===== config.mk =====
export PLATFORM = asap7
export DESIGN_NAME = store_buffer
export DESIGN_NICKNAME = d
export VERILOG_FILES = /design/src/rtl/store_buffer.sv
export SDC_FILE = /design/constraint.sdc
export NUM_CORES = 1
export LEC_CHECK = 0
export BUFFER_PORTS_ARGS = -buffer_cell BUFx3_ASAP7_75t_R
export CORE_MARGIN = 1
export CORE_UTILIZATION = 50
export CORNER = WC
export DETAILED_ROUTE_END_ITERATION = 7
export PLACE_DENSITY_LB_ADDON = 0.2
export SYNTH_ARGS = -nofsm -noshare
export SYNTH_HDL_FRONTEND = slang
export SYNTH_SLANG_ARGS = --single-unit

===== constraint.sdc =====
# times in ps, capacitances in fF
create_clock -name clk -period 1870 [get_ports clk]
set_clock_uncertainty 20 [all_clocks]
set_input_delay 187 -clock clk [delete_from_list [all_inputs] [get_ports clk]]
set_output_delay 187 -clock clk [all_outputs]
set_load 5 [all_outputs]

===== src/rtl/store_buffer.sv =====
// Four-entry store buffer between EX/MEM and dataMemory: buffers stores, drains them when the
// memory port is free, forwards word data to word loads and stalls loads on partial overlaps.
module store_buffer #(
  parameter int unsigned DEPTH = 4,
  parameter int unsigned AW    = 16,
  parameter int unsigned DW    = 16
) (
  input  logic                     clk,
  input  logic                     rst,
  input  logic                     st_valid,
  input  logic [AW-1:0]            st_addr,
  input  logic [DW-1:0]            st_data,
  input  logic                     st_byte,
  output logic                     st_ready,
  input  logic                     ld_valid,
  input  logic [AW-1:0]            ld_addr,
  input  logic                     ld_byte,
  output logic [DW-1:0]            ld_data,
  output logic                     ld_stall,
  input  logic [DW-1:0]            mem_rdata,
  output logic                     memWrite,
  output logic                     memRead,
  output logic                     sByte,
  output logic [AW-1:0]            addr,
  output logic [DW-1:0]            wrData,
  output logic                     empty,
  output logic [$clog2(DEPTH):0]   count
);

  localparam int unsigned PW = $clog2(DEPTH);
  localparam int unsigned CW = PW + 1;

  logic [AW-1:0]    addrQ [DEPTH];
  logic [DW-1:0]    dataQ [DEPTH];
  logic [DEPTH-1:0] byteQ;

  logic [PW-1:0] headQ, headD;
  logic [PW-1:0] tailQ, tailD;
  logic [CW-1:0] countQ, countD;

  logic          full;
  logic          push;
  logic          pop;
  logic          anyMatch;
  logic [PW-1:0] matchIdx;
  logic [PW-1:0] idx;
  logic          forward;
  logic          hazard;
  logic          memLoad;

  assign full     = (countQ == CW'(DEPTH));
  assign empty    = (countQ == '0);
  assign st_ready = !full;
  assign count    = countQ;

  // Walk oldest to youngest so the last hit is the youngest matching entry.
  always_comb begin
    anyMatch = 1'b0;
    matchIdx = '0;
    idx      = '0;
    for (int k = 0; k < int'(DEPTH); k++) begin
      idx = headQ + PW'(k);
      if ((CW'(k) < countQ) && (addrQ[idx][AW-1:1] == ld_addr[AW-1:1])) begin
        anyMatch = 1'b1;
        matchIdx = idx;
      end
    end
  end

  assign forward = ld_valid && anyMatch && !byteQ[matchIdx] && !ld_byte;
  assign hazard  = ld_valid && anyMatch && !forward;
  assign memLoad = ld_valid && !anyMatch;
  assign push    = st_valid && !full;
  // Forwarded and stalled loads leave the port free, so the head keeps draining.
  assign pop     = !empty && !memLoad;

  always_comb begin
    memWrite = 1'b0;
    memRead  = 1'b0;
    sByte    = 1'b0;
    addr     = '0;
    wrData   = '0;
    ld_data  = '0;
    ld_stall = hazard;
    if (memLoad) begin
      memRead = 1'b1;
      addr    = ld_addr;
      sByte   = ld_byte;
      ld_data = mem_rdata;
    end else if (pop) begin
      memWrite = 1'b1;
      addr     = addrQ[headQ];
      wrData   = dataQ[headQ];
      sByte    = byteQ[headQ];
    end
    if (forward) begin
      ld_data = dataQ[matchIdx];
    end
  end

  always_comb begin
    headD  = pop  ? headQ + PW'(1) : headQ;
    tailD  = push ? tailQ + PW'(1) : tailQ;
    countD = countQ;
    unique case ({push, pop})
      2'b10:   countD = countQ + CW'(1);
      2'b01:   countD = countQ - CW'(1);
      default: countD = countQ;
    endcase
  end

  always_ff @(posedge clk or posedge rst) begin
    if (rst) begin
      headQ  <= '0;
      tailQ  <= '0;
      countQ <= '0;
    end else begin
      headQ  <= headD;
      tailQ  <= tailD;
      countQ <= countD;
    end
  end

  always_ff @(posedge clk) begin
    if (push) begin
      addrQ[tailQ] <= st_addr;
      dataQ[tailQ] <= st_data;
      byteQ[tailQ] <= st_byte;
    end
  end

endmodule

## After elaboration in Yosys (flattened, before gate mapping)

Memory sizes are Yosys's and may differ from the RTL's.
Cells that the tools add are included.
W data, S select, Z words.

- Register bits: 11
- Latch bits: 0
- RAM bits: 128
- ROM bits: 0
- Bits of input ports: 70
- Logic and storage cells: 77
- Memories: 2

Memories:

| memory | depth | width | read ports | clocked after memory_dff | write ports | RTL line | text |
|---|---|---|---|---|---|---|---|
| addrQ | 4 | 16 | 4 | 0 | 1 | 33 | `logic [AW-1:0] addrQ [DEPTH];` |
| dataQ | 4 | 16 | 2 | 0 | 1 | 34 | `logic [DW-1:0] dataQ [DEPTH];` |

- Add/sub/neg operators: 6
- Multiply operators: 0
- Div/mod/pow operators: 0
- $lt $le $gt $ge: 8
- Equal/unequal tests: 7
- Shifts and indexed selects: 0
- Mux-type cells: 29
- Bitwise gates (word level): 0
- Reduce and logical (&&, ||, !) cells: 21

Operator list:

| kind | number |
|---|---|
| $mux W16 | 6 |
| $eq A15 B15 Y1 | 4 |
| $mux W1 | 14 |
| $logic_and A1 B1 Y1 | 12 |
| $lt A2 B3 Y1 const B | 3 |
| $mux W2 | 4 |
| $logic_not A1 Y1 | 7 |
| $lt A1 B3 Y1 const A | 2 |
| $lt A2 B3 Y1 const A | 2 |
| $pmux W3 S2 | 1 |
| $add A2 B1 Y2 const B | 2 |
| $add A2 B2 Y2 const B | 2 |
| $bmux W1 S2 | 2 |
| $bwmux W4 | 1 |
| $add A3 B1 Y3 const B | 1 |
| $eq A3 B3 Y1 const B | 1 |
| $logic_not A3 Y1 | 1 |
| $sub A3 B1 Y3 const B | 1 |
| $demux W1 S2 | 1 |
| $eq A2 B1 Y1 const B | 1 |
| $eq A2 B2 Y1 const B | 1 |
| $ge A2 B1 Y1 const B | 1 |
| $reduce_bool A2 Y1 | 1 |

## Longest topological paths before layout

Gate-level depths: netlist of run 1.
An unclocked memory read counts as a cell.

- Depth after elaboration: 14
- Gate-level depth with buffers: 18

## Worst setup path before layout of run 1

No wires, ideal clock.

- Path kind: input -> output
- From: in ld_addr[13]
- To: out ld_data[14]
- Data arrival time: 877.1 ps
- Data required time: 1,663.0 ps
- Slack: 785.9 ps
- Stages: 14
- Buffers on the path: 3
- Path through: BUFx2 AND2x2 AO222x2 OR5x1 OR5x1 OR5x1 AND2x2 AOI221x1 OA21x2 BUFx3 AOI211x1 AOI211x1 BUFx3 AO22x2

- Longest elaborated chain between the ends: 12
- Elaborated cells between the ends (all ways): 27
- Classes of those cells: 4 x eq/ne; 12 x mux; 10 x reduce/logical; 1 x memory

RTL lines:

| element | RTL line | text |
|---|---|---|
| start: declaration | 16 | `input logic [AW-1:0] ld_addr,` |
| $eq A15 B15 Y1 | 63 | `if ((CW'(k) < countQ) && (addrQ[idx][AW-1:1] == ld_addr[AW-1:1])) begin` |
| $logic_and A1 B1 Y1 | 63 |  |
| $mux W2 (4 in series) | 63 |  |
| $bmux W1 S2 | 70 | `assign forward = ld_valid && anyMatch && !byteQ[matchIdx] && !ld_byte;` |
| $mux W1 (implied by the code) | 70 |  |
| $logic_not A1 Y1 | 70 |  |
| $logic_and A1 B1 Y1 (2 in series) | 70 |  |
| $mux W16 (*) | 96 | `if (forward) begin` |
| end: declaration | 18 | `output logic [DW-1:0] ld_data,` |

Every way passes the cells marked *; elsewhere a longest branch is shown, timed or not. The select of a mux whose other input is x is not followed.

## Worst setup path in the final report of run 1

- From: reg headQ[1]
- To: out ld_data[3]

- Longest elaborated chain between the ends: 13
- Elaborated cells between the ends (all ways): 31
- Classes of those cells: 3 x add/sub; 4 x eq/ne; 12 x mux; 10 x reduce/logical; 2 x memory

RTL lines:

| element | RTL line | text |
|---|---|---|
| start: declaration | 37 | `logic [PW-1:0] headQ, headD;` |
| start signal: assignment | 114 | `headQ <= '0;` |
| start signal: assignment | 118 | `headQ <= headD;` |
| $add A2 B1 Y2 / $mem_v2 Z4 W16 (equally long branches) | n/a |  |
| $mem_v2 Z4 W16 / $eq A15 B15 Y1 (equally long branches) | n/a |  |
| $eq A15 B15 Y1 / $logic_and A1 B1 Y1 (equally long branches) | 63 |  |
| $logic_and A1 B1 Y1 / $mux W2 (equally long branches) | 63 |  |
| $mux W2 (3 in series) | 63 |  |
| $bmux W1 S2 | 70 |  |
| $mux W1 (implied by the code) | 70 |  |
| $logic_not A1 Y1 | 70 |  |
| $logic_and A1 B1 Y1 (2 in series) | 70 |  |
| $mux W16 (*) | 96 |  |

Marked as above.

==> results list, run 1 <==
- Routability-driven placement finished with a final weighted congestion of 0.6629.
- Once the clock tree was built, the setup fixing pass inserted 0 buffers.
* Status: finished clean
* Number of inserted filler cells in the final layout: between 1500 and 2000
- Vias: 13430
- The die covers 412.5 µm².
* Clock Sink Count: 139
- Data arrival time of the critical path: ~1400 ps
- The synthesized design contains roughly 140 register bits.
- In this run, post-CTS hold repair placed 0 buffers.
- Period utilization: 84.21%
- Estimated wirelength of the detail-placed design: 3.142 mm
* Post-Synthesis Cells: 1455
* Vias in the first global route: 11570
* Endpoint of the worst register-to-register path: count[1]
- Part of the Yosys area used for sequential elements: 24.55%
- Final net count: 1567
* Vias per cell: 8.170
* Async set or reset register ratio after synthesis: 5.036%
* Initial core utilization: roughly half
* Gr usage total: 12.44%
- Antenna-violating nets left: 0
- TritonCTS built the clock tree.
- Placeable core region: 330.2 µm²
* Layout Cell Area excl Fill: around 180 µm²
* Clk slew on worst S/H paths: 27 ps
- Maximum number of pins on one net before global-route repair: 100
* Final min period: 1575 ps
* Placement Cell Area: 175.0 µm²
* Reg-to-reg startpoint: headQ[1]
- Summed over all layers, the routed wires come to 4.261 mm.
- Buffers inserted during clock tree synthesis total 17.
* Initial drt markers: 263
- Number of endpoints with negative hold slack in the final report: 0
* Leading cell types by total area after synthesis: DFFHQNx1 23%, AO21x1 12%, NOR2x1 9.8%, AND2x2 7.7%, NAND2x1 5.0%
- Area Overhead vs Synth: 8.898%
- For the pin with the worst max-slew slack, the measured transition is about 290 ps.
- Worst reg-to-reg path cell count: 15
- The first global-routing pass estimated 6.417 mm of wire.
- Input and output buffers added on the ports amount to 126.
- Setup violations remaining at the end of the flow were counted as 0.
- Global routing finished with a remaining overflow of 0.
- Synth Cell Area: roughly 170 µm²
* Setup repair after global routing missed its margin: false
* Crit Path Class: reg -> out
- For the worst-skew pair, the clock arrives at the later sink with an insertion delay of 132 ps.
- Fin Setup TNS: 0 ps
- CTS placed an instance of BUFx4 at the clock tree root.
* Overall die height: approximately 20 µm
- Timing would allow up to 635.0 MHz.
- The most used flip-flop cell after synthesis is DFFHQNx1.
* M2 WL: 1.752 mm
- The number of gates resized after CTS was 0.
- Antenna diode count: 0
- Number of search-and-repair iterations in the first detailed-routing pass: 4
- The tool flagged a number of max-cap violations equal to 0.
- Die span in x: between 20 and 25 µm
- Post-synthesis cell type count: 41
* Average cell area after synthesis: 0.1152 µm²
- The synthesized design devotes to its leading area cell type 22.96% of total area.
* Depth of the CTS H-tree: 4
* Cell with the most instances after synthesis: AO21x1
* Slack of the worst reg-to-reg path: 620 ps
- For this run, the share of the core covered by cells in the final layout is between 50% and 60%.
- Top cell type by total area after synthesis: DFFHQNx1
* # IOs: approximately 130
* Count of pins over their slew limit: 0
- Share of final-layout standard cells stronger than drive strength 1: between 30% and 40%
- Of all nets on the critical path, the largest fanout is 89.
- Leakage component of the power: 2043 nW
* Sum of M4 wire segment lengths after detailed routing: 489 µm
- No sink is reached through more buffers than the 2 on the longest clock path.
- CP Data Required Time: around 1700 ps
* IR Drop Worst-Case VDD: 1.069 mV
- Routed wire length per instance: 2.592 µm
- After detailed routing, the number of remaining DRC violations is 0.
- For this run, the number of Yosys warnings is 1.
- The min-delay analysis places its worst path in the category in -> async.
* Relative slew slack: around a tenth
- Top cells by count, synth: 238 x AO21x1, 188 x NOR2x1, 148 x AND2x2
* # rows: between 60 and 70
- Power spread over the standard cell area amounts to 4069 mW/mm².
- Routed wire length on M3: between 1.5 and 2 mm
- Kind of capture point of the worst setup path: primary output
- The worst setup path is launched from a register.
routing by layer:
layer  track usage, %  vias to the layer above  part of all wire (%)
M1                  -                     5124                     -
M2              31.85                     7243                    41
M3              22.47                      927                    44
M4              3.523                      137                    11
M5              3.042                        0                   3.1
M6                  0                        0                     0
M7                  0                        -                     0
cell type report:
class,count,area [µm²],area share [%]
inverter,78,3.485,1.909
clock buffer,24,5.832,3.195
multi-input combinational,1115,113.9,62.39
tap,134,3.907,2.141
tie,7,0.3062,0.1677
sequential,139,41.14,22.54
clock inverter,8,1.720,0.9425
timing repair buffer,139,12.26,6.717
critical path, stage by stage (launching register included):
cell	delay, ps
DFFASRHQNx1	82
BUFx5	111
INVx3	131
BUFx2	132
OA211x2	106
AO21x1	37
XNOR2x2	43
AO221x1	52
OR5x1	93
AND2x2	42
AOI221x1	26
OA21x2	79
AOI211x1	40
AOI211x1	74
BUFx2	82
AO22x1	46
BUFx3	38
layout by cell type (no fill, tap or decap), types with 27 or more instances in the layout:
master / netlist / routed
AO21x1: 238 / 237
NOR2x1: 188 / 188
AND2x2: 148 / 148
DFFHQNx1: 132 / 132
BUFx3: 12 / 128
NAND2x1: 95 / 95
INVx1: 77 / 75
OA211x2: 63 / 63
XNOR2x2: 45 / 45
OA21x2: 35 / 35
OR2x2: 35 / 35
AOI21x1: 27 / 27
where the power goes:
group	switching, mW	internal [mW]	total (mW)
Clock	0.0314	0.0551	0.0867
Combinational	0.246	0.233	0.481
Sequential	0.0386	0.136	0.175
Total	0.316	0.424	0.743
flip-flops by register name (all words and copies together), names as in the netlist:
register and flops:
addrQ 64, byteQ 4, count 3, dataQ 64, headQ 2, tailQ 2
logic make-up (layout without fill, tap and decap cells):
group,after synthesis,in the layout,synth area share [%]
other cells,1,7,0.02609
xor+xnor,46,46,4.401
simple gates,581,581,31.60
flops,139,139,24.55
compound gates,488,488,31.93
buf+inv,200,249,7.498
stage by stage:
step | std cells | hold WS (ps) | total power, mW | setup WS [ps]
6_report | 1644 | 61.02 | 0.7428 | 295.2
5_1_grt | 1644 | 52.15 | 0.7670 | 241.6
4_1_cts | 1644 | 55.60 | 0.7380 | 294.8
3_5_place_dp | 1612 | 88.12 | 0.6510 | 441.3
3_3_place_gp | 1612 | 86.79 | 0.6494 | 454.3
2_1_floorplan | 1461 | 83.98 | 0.5933 | 785.9
worst max-delay path by stage:
stage	end	slack, ps	cells after the start	startpoint
2_1_floorplan	ld_data[14]	786	14	ld_addr[13]
3_3_place_gp	ld_data[3]	454	16	headQ[1]
3_5_place_dp	ld_data[3]	441	16	headQ[1]
4_1_cts	ld_data[3]	295	16	headQ[1]
5_1_grt	ld_data[3]	242	16	headQ[1]
6_report	ld_data[3]	295	16	headQ[1]
Note: power is estimated with default switching activity, not from simulation.
==> inputs of run 2 (changes only) <==
Clock period 1870 ps to 1288 ps, I/O delays scaled along.
==> results list, run 2 (synthesized netlist as in run 1, its figures left out) <==
- Power per unit of standard cell area: 5814 mW/mm² (was 4069 mW/mm²)
* Routed WL: 4.293 mm (was 4.261 mm)
- Cells along the critical path: BUFx16f -> AND2x2 -> AO21x1 -> AO222x2 -> OR5x1 -> OR5x1 -> OR5x1 -> AND2x2 -> AOI221x1 -> OA21x2 -> BUFx6f -> AOI211x1 -> AO21x1 -> AO22x1 -> BUFx3 (was BUFx5 -> INVx3 -> BUFx2 -> OA211x2 -> AO21x1 -> XNOR2x2 -> AO221x1 -> OR5x1 -> AND2x2 -> AOI221x1 -> OA21x2 -> AOI211x1 -> AOI211x1 -> BUFx2 -> AO22x1 -> BUFx3).
- The M3 wire length is 1.962 mm (was 1.885 mm).
* Buffering stage count on the worst path with inverters included: 3 (was 5)
- Post-Place Cells: 1620 (was 1612)
* Maximum number of pins on one net before global-route repair: 90 (was 100)
- The overall power after layout was 1.065 mW (was 0.7428 mW).
* Post-route insts no fill: 1654 (was 1644)
- The max-slew headroom at the worst pin is 15.07% (was 10.10%).
- Biggest registers after layout: addrQ: 64 flops, dataQ: 64 flops, byteQ: 4 flops (unchanged)
- Capturing instance or port of the critical path: ld_data[0] (was ld_data[3])
- The worst hold margin was 13.75 ps (was 61.02 ps).
- After layout, the minimum clock period comes to about 1300 ps.
- Clock Sink Count: 139 (unchanged)
- Number of endpoints with negative hold slack in the final report: 0 (unchanged)
- The length of routed M4 wiring is 502 µm (was 489 µm).
- The start point of the critical path was headQ[0] (was headQ[1]).
- # rows: 67 (unchanged)
- The delay of the slowest critical-path stage is 134 ps (was 132 ps).
- Clock latency at the later pin of the worst-skew pair: 129 ps (was 132 ps)
- Initial drt markers: 301 (was 263)
- Leakage component of the power: 2047 nW (was 2043 nW)
* Gr usage total: 12.39% (was 12.44%)
* Total of endpoints with negative setup slack in the final report: 0 (unchanged)
- The total placed instance area was 175.7 µm² (was 175.0 µm²).
* CP Data Required Time: 1139 ps (was 1663 ps)
- Post-layout worst setup margin: 21.66 ps (was 295.2 ps)
- Number of violations of the max-capacitance limit: 0 (unchanged)
- Data arrival time of the critical path: 1118 ps (was 1368 ps)
- The slowest cell on the critical path was DFFASRHQNx1 (was BUFx2).
* Count of input and output buffers: 126 (unchanged)
* IR Drop Worst-Case VDD: 1.763 mV (was 1.069 mV)
- # IOs: 127 (unchanged)
- The largest driver fanout on the critical path is 45 (was 89).
* Transition time at the pin with the least slew margin: 271.8 ps (was 287.7 ps)
- M2 WL: 1.704 mm (was 1.752 mm)
- Critical path's most frequent cell: OR5x1
* Type of origin of the critical path: register (unchanged)
- Clk slew on worst S/H paths: 26 ps (was 27 ps)
* Die span in x: 20.31 µm (unchanged)
- Area Overhead vs Synth: 9.298% (was 8.898%)
- The initial cell density of the core came to 50.77% (unchanged).
* Final net count: 1577 (was 1567)
- Number of search-and-repair iterations in the first detailed-routing pass: 5 (was 4)
* Placeable core region: 330.2 µm² (unchanged)
- Overall die height: 20.31 µm (unchanged)
- The global-route wire length before repair came to 6.414 mm (was 6.417 mm).
- The post-route core utilization was 55.49% (was 55.29%).
* Last weighted congestion value of the routability-driven placer: 0.6927 (was 0.6629)
- The remaining antenna violation count after routing came to 0 (unchanged).
- Crit Path Class: reg -> out (unchanged)
- The CTS H-tree depth came to 4 (unchanged).
- For this run, the top clock speed supported by timing is 789.7 MHz.
- The final count of pins violating max slew was 0 (unchanged).
- Clock root buffer: BUFx4 (unchanged)
- The setup slack at placement came to 107.1 ps (was 441.3 ps).
- Vias per cell: 8.184 (was 8.170)
* Post-CTS setup buffer count: 0 (unchanged)
* Clock tree from TritonCTS: built (unchanged)
* Worst reg-to-reg path cell count: 13 (was 15)
- The overall via count from detail_route was 13540 (was 13430).
- The placed wire-length estimate after detailed placement is 3.185 mm (was 3.142 mm).
- Endpoint of the worst register-to-register path: count[1] (unchanged)
- The routed length per placed instance was 2.596 µm (was 2.592 µm).
- The class of the tightest hold or removal check is in -> reg (was in -> async).
- Slack of the worst reg-to-reg path: 267 ps (was 620 ps)
- Share of final-layout standard cells stronger than drive strength 1: 35.59% (was 35.17%)
* Period utilization: 98.32%
- Worst path depth: 15 (was 16)
- Reg-to-reg startpoint: headQ[0] (was headQ[1])
- The residual overflow from global routing came to 0 (unchanged).
- The number of global-route vias before repair is 11760 (was 11570).
* Layout Cell Area excl Fill: 183.2 µm² (was 182.5 µm²)
- The number of buffers created by CTS came to 17 (unchanged).
* Status: finished clean (unchanged)
* Setup repair after global routing missed its margin: false (unchanged)
* Total die area: 412.5 µm² (unchanged)
- Commonest cells after routing, fill and taps aside: 237 x AO21x1, 188 x NOR2x1, 148 x AND2x2, 132 x DFFHQNx1, 132 x BUFx3 (was 237 x AO21x1, 188 x NOR2x1, 148 x AND2x2, 132 x DFFHQNx1, 128 x BUFx3).
* DRC violation count after routing: 0 (unchanged)
- The kind of end point of the critical path is a primary output (unchanged).
- The category of cells accounting for the largest share of critical-path delay is simple AND/OR/NAND/NOR gates (was buffers and inverters).
- Most common library cell in the layout ignoring fill and taps: AO21x1 (unchanged)
* Maximum buffer depth of the clock tree: 2 (unchanged)
- The summed negative setup slack over all endpoints is 0 ps (unchanged).
- The antenna diode instance count came to 0 (unchanged).
-- run 2: changes by cell type in the layout (fill, tap and decap cells not counted), sizes merged --
cell     delta
CKINVDC     +2
INV         +2
BUF         +6
-- run 2: worst reg2reg max path: stages, from the launching register on --
cell and delay, ps:
DFFASRHQNx1 134, BUFx16f 59, AND2x2 69, AO21x1 61, AO222x2 75, OR5x1 73
OR5x1 93, OR5x1 98, NAND3x1 40, OR2x2 58, INVx3 70, AND3x1 58
AO21x1 37, XNOR2x2 45
-- run 2: power by group --
group	total [mW]	internal, mW	switching, mW
sequential	0.256	0.197	0.0580
combinational	0.699	0.340	0.357
clock	0.111	0.0630	0.0477
total	1.07	0.600	0.463
-- run 2: worst min-delay path by stage --
stage,endpoint,from,slack (ps),depth (start not counted)
detailed placement,addrQ[3][0],addrQ[3][0],86,2
CTS,headQ[1],rst,1,2
global route,addrQ[1][14],st_addr[14],5,2
global placement,addrQ[3][0],addrQ[3][0],87,2
floorplan,addrQ[3][0],addrQ[3][0],84,2
finish,addrQ[0][2],st_addr[2],14,2
-- run 2: final cells by class --
type | count | area, µm²
multi-input combinational | 1115 | 113.9
tap | 134 | 3.907
tie | 7 | 0.3062
fill | 1811 | 147.0
inverter | 78 | 3.528
timing repair buffer | 149 | 13.49
clock inverter | 12 | 2.508
clock buffer | 20 | 4.447
sequential | 139 | 41.14
-- run 2: repair_timing --
| action | CTS | global route |
|---|---|---|
| hold buffers | 0 | 1 |
| endpoints found under the hold margin | 0 | 1 |
| endpoints found under the setup margin | 16 | 21 |
| resized for setup | 4 | 12 |
| cloned | 0 | 1 |
-- run 2: per-layer routing --
metal | GRT usage, % | up-vias | part of all wire, %
M5 | 2.863 | 2 | 2.8
M4 | 3.618 | 130 | 12
M7 | 0 | - | 0
M2 | 30.56 | 7332 | 40
M3 | 23.41 | 929 | 46
M6 | 0 | 0 | 0.093
M1 | - | 5144 | -
==> inputs of run 3 (changes only) <==
Settings changed: CORE_UTILIZATION 50 to 40, RECOVER_POWER set to 50.
==> results list, run 3 (synthesized netlist as in run 1, its figures left out) <==
- Most common library cell in the layout ignoring fill and taps: AO21x1 (unchanged)
- The CTS H-tree depth came to 4 (unchanged).
- Commonest cells after routing, fill and taps aside: 236 x AO21x1, 188 x NOR2x1, 148 x AND2x2, 132 x DFFHQNx1, 125 x BUFx3 (was 237 x AO21x1, 188 x NOR2x1, 148 x AND2x2, 132 x DFFHQNx1, 132 x BUFx3)
- The kind of end point of the critical path was a primary output (unchanged).
* Clock root buffer: BUFx4 (unchanged)
* Total die area: 504.9 µm² (was 412.5 µm²)
- Number of search-and-repair iterations in the first detailed-routing pass: 4 (was 5)
* Relative slew slack: -69.55% (was 15.07%)
* Crit path max fanout: 52 (was 45)
- Data arrival time of the critical path: 1094 ps (was 1118 ps)
- The number of sinks driven by the clock tree came to 139 (unchanged).
- Status: complete, but fails checks (was finished clean).
- The final wirelength is 4.465 mm (was 4.293 mm).
* Gr usage total: 10.47% (was 12.39%)
- Vias: 13250 (was 13540)
- The number of vias per cell after detailed routing came to 7.919 (was 8.184).
- Routed wire length per instance: 2.669 µm (was 2.596 µm)
* Transition time at the pin with the least slew margin: 542.6 ps (was 271.8 ps)
- The final net count was 1581 (was 1577).
- Vias in the first global route: 11500 (was 11760)
* Placeable core region: 413.3 µm² (was 330.2 µm²)
- The top-level I/O count was 127 (unchanged).
- The number of max-cap violations is 0 (unchanged).
- Worst reg-to-reg path cell count: 13 (unchanged)
* Estimated wirelength of the detail-placed design: 3.313 mm (was 3.185 mm)
- The worst voltage drop across the vdd grid was 2.047 mV (was 1.763 mV).
* Fin Setup TNS: 0 ps (unchanged)
- The overall power after layout is 1.071 mW (was 1.065 mW).
- Inserted Clock Buffers: 17 (unchanged)
- Overflow left after global routing: 0 (unchanged)
* Maximum number of pins on one net before global-route repair: 93 (was 90)
- Antenna-violating nets left: 0 (unchanged)
- The count of final setup violators came to 0 (unchanged).
- Overall die height: 22.47 µm (was 20.31 µm)
- Clock tree from TritonCTS: built (unchanged)
- Period utilization: 96.50% (was 98.32%)
- Power per unit of standard cell area: 5848 mW/mm² (was 5814 mW/mm²)
* Number of buffers inserted for hold repair after clock tree synthesis: 0 (unchanged)
- Antenna diode count: 0 (unchanged)
- The number of DRC violations after detailed-routing iteration 0 was 317 (was 301).
* CP Data Required Time: 1139 ps (about the same)
- DRC violation count after routing: 0 (unchanged)
* Maximum buffer depth of the clock tree: 2 (unchanged)
- Biggest registers after layout: addrQ: 64 flops, dataQ: 64 flops, byteQ: 4 flops (unchanged)
* Die span in x: 22.47 µm (was 20.31 µm)
- The initial cell density of the core is 40.55% (was 50.77%).
* Count of input and output buffers: 126 (unchanged)
* Worst Hold Class: in -> async (was in -> reg)
* Area Overhead vs Synth: 9.255% (was 9.298%)
* Last weighted congestion value of the routability-driven placer: 0.6643 (was 0.6927)
- Count of pins over their slew limit: 268 (was 0)
* Clk slew on worst S/H paths: 25 ps (was 26 ps)
* Number of endpoints with negative hold slack in the final report: 0 (unchanged)
- Final min period: 1243 ps (was 1266 ps)
- # rows: 75 (was 67)
- The classification of the worst setup path was reg -> out (unchanged).
- The global-route wire length before repair was 6.629 mm (was 6.414 mm).
- Violated checks: max-slew violations
- The share of final-layout standard cells stronger than drive strength 1 is 35.78% (was 35.59%).
* Fmax: 804.5 MHz (was 789.7 MHz)
- The clock latency reported for the late side of the worst-skew pair is 128 ps (was 129 ps).
- Setup repair after global routing missed its margin: false (unchanged).
* Leakage component of the power: 2056 nW (was 2047 nW)
- The startpoint kind of the worst setup timing path was a register (unchanged).
-- run 3: routing by layer --
metal / part of all wire, % / vias to the layer above / GRT usage (%) / wire [µm]
M7: 0 / - / 0 / 0
M2: 43 / 7257 / 26.25 / 1925
M6: 0 / 0 / 0 / 0
M3: 45 / 728 / 19.38 / 1998
M5: 2.6 / 0 / 2.161 / 114
M1: - / 5151 / - / -
M4: 9.6 / 113 / 3.395 / 428
-- run 3: critical path, cell delays in order, from the launching register on --
cell         delay [ps]
DFFASRHQNx1         123
BUFx6f               66
AND2x2               50
AO21x1               61
AO222x2              73
OR5x1                73
OR5x1                92
OR5x1                97
AND2x2               42
AOI221x1             24
OA21x2               52
AOI211x1             26
AOI211x1             28
BUFx3                60
AO22x2               48
BUFx3                37
-- run 3: per-stage QoR --
step	util (%)	hold slack (ps)	setup WS [ps]	instances	instance area, µm²
2_1_floorplan	-	83.98	303.0	1461	167.9
5_1_grt	44.31	7.566	9.576	1673	183.1
3_3_place_gp	42.63	87.43	114.4	1633	176.2
4_1_cts	44.20	7.634	13.29	1665	182.7
3_5_place_dp	42.63	87.03	100.0	1633	176.2
6_report	44.31	9.889	45.06	1673	183.1
-- run 3: power breakdown --
part	leakage [nW]	switching (mW)	total, mW	internal, mW
sequential	417	0.0553	0.253	0.197
combinational	1520	0.362	0.707	0.343
clock	119	0.0429	0.111	0.0680
total	2060	0.460	1.07	0.609
-- run 3: final timing paths --
check | start | endpoint | slack, ps
min | rst | count[2] | 10
min reg2reg | byteQ[3] | byteQ[3] | 87
min in group clk | st_data[9] | dataQ[1][9] | 15
max in group asynchronous | rst | headQ[0] | 1194
max | headQ[0] | ld_data[14] | 45
max reg2reg | headQ[0] | count[1] | 279
-- run 3: area by class of cell --
class                   count  area [µm²]
clock buffers              24       5.103
tie cells                   7      0.3062
flip-flops and latches    139       41.14
multi-input cells        1115       113.9
fillers                  2158       230.2
repair buffers            153       13.65
inverters                  78       3.485
well taps                 150       4.374
clock inverters             7       1.181
-- run 3: repair_timing --
item	CTS	global route
gates resized for setup	4	5
setup buffers	1	8
endpoints found under the setup margin	17	16
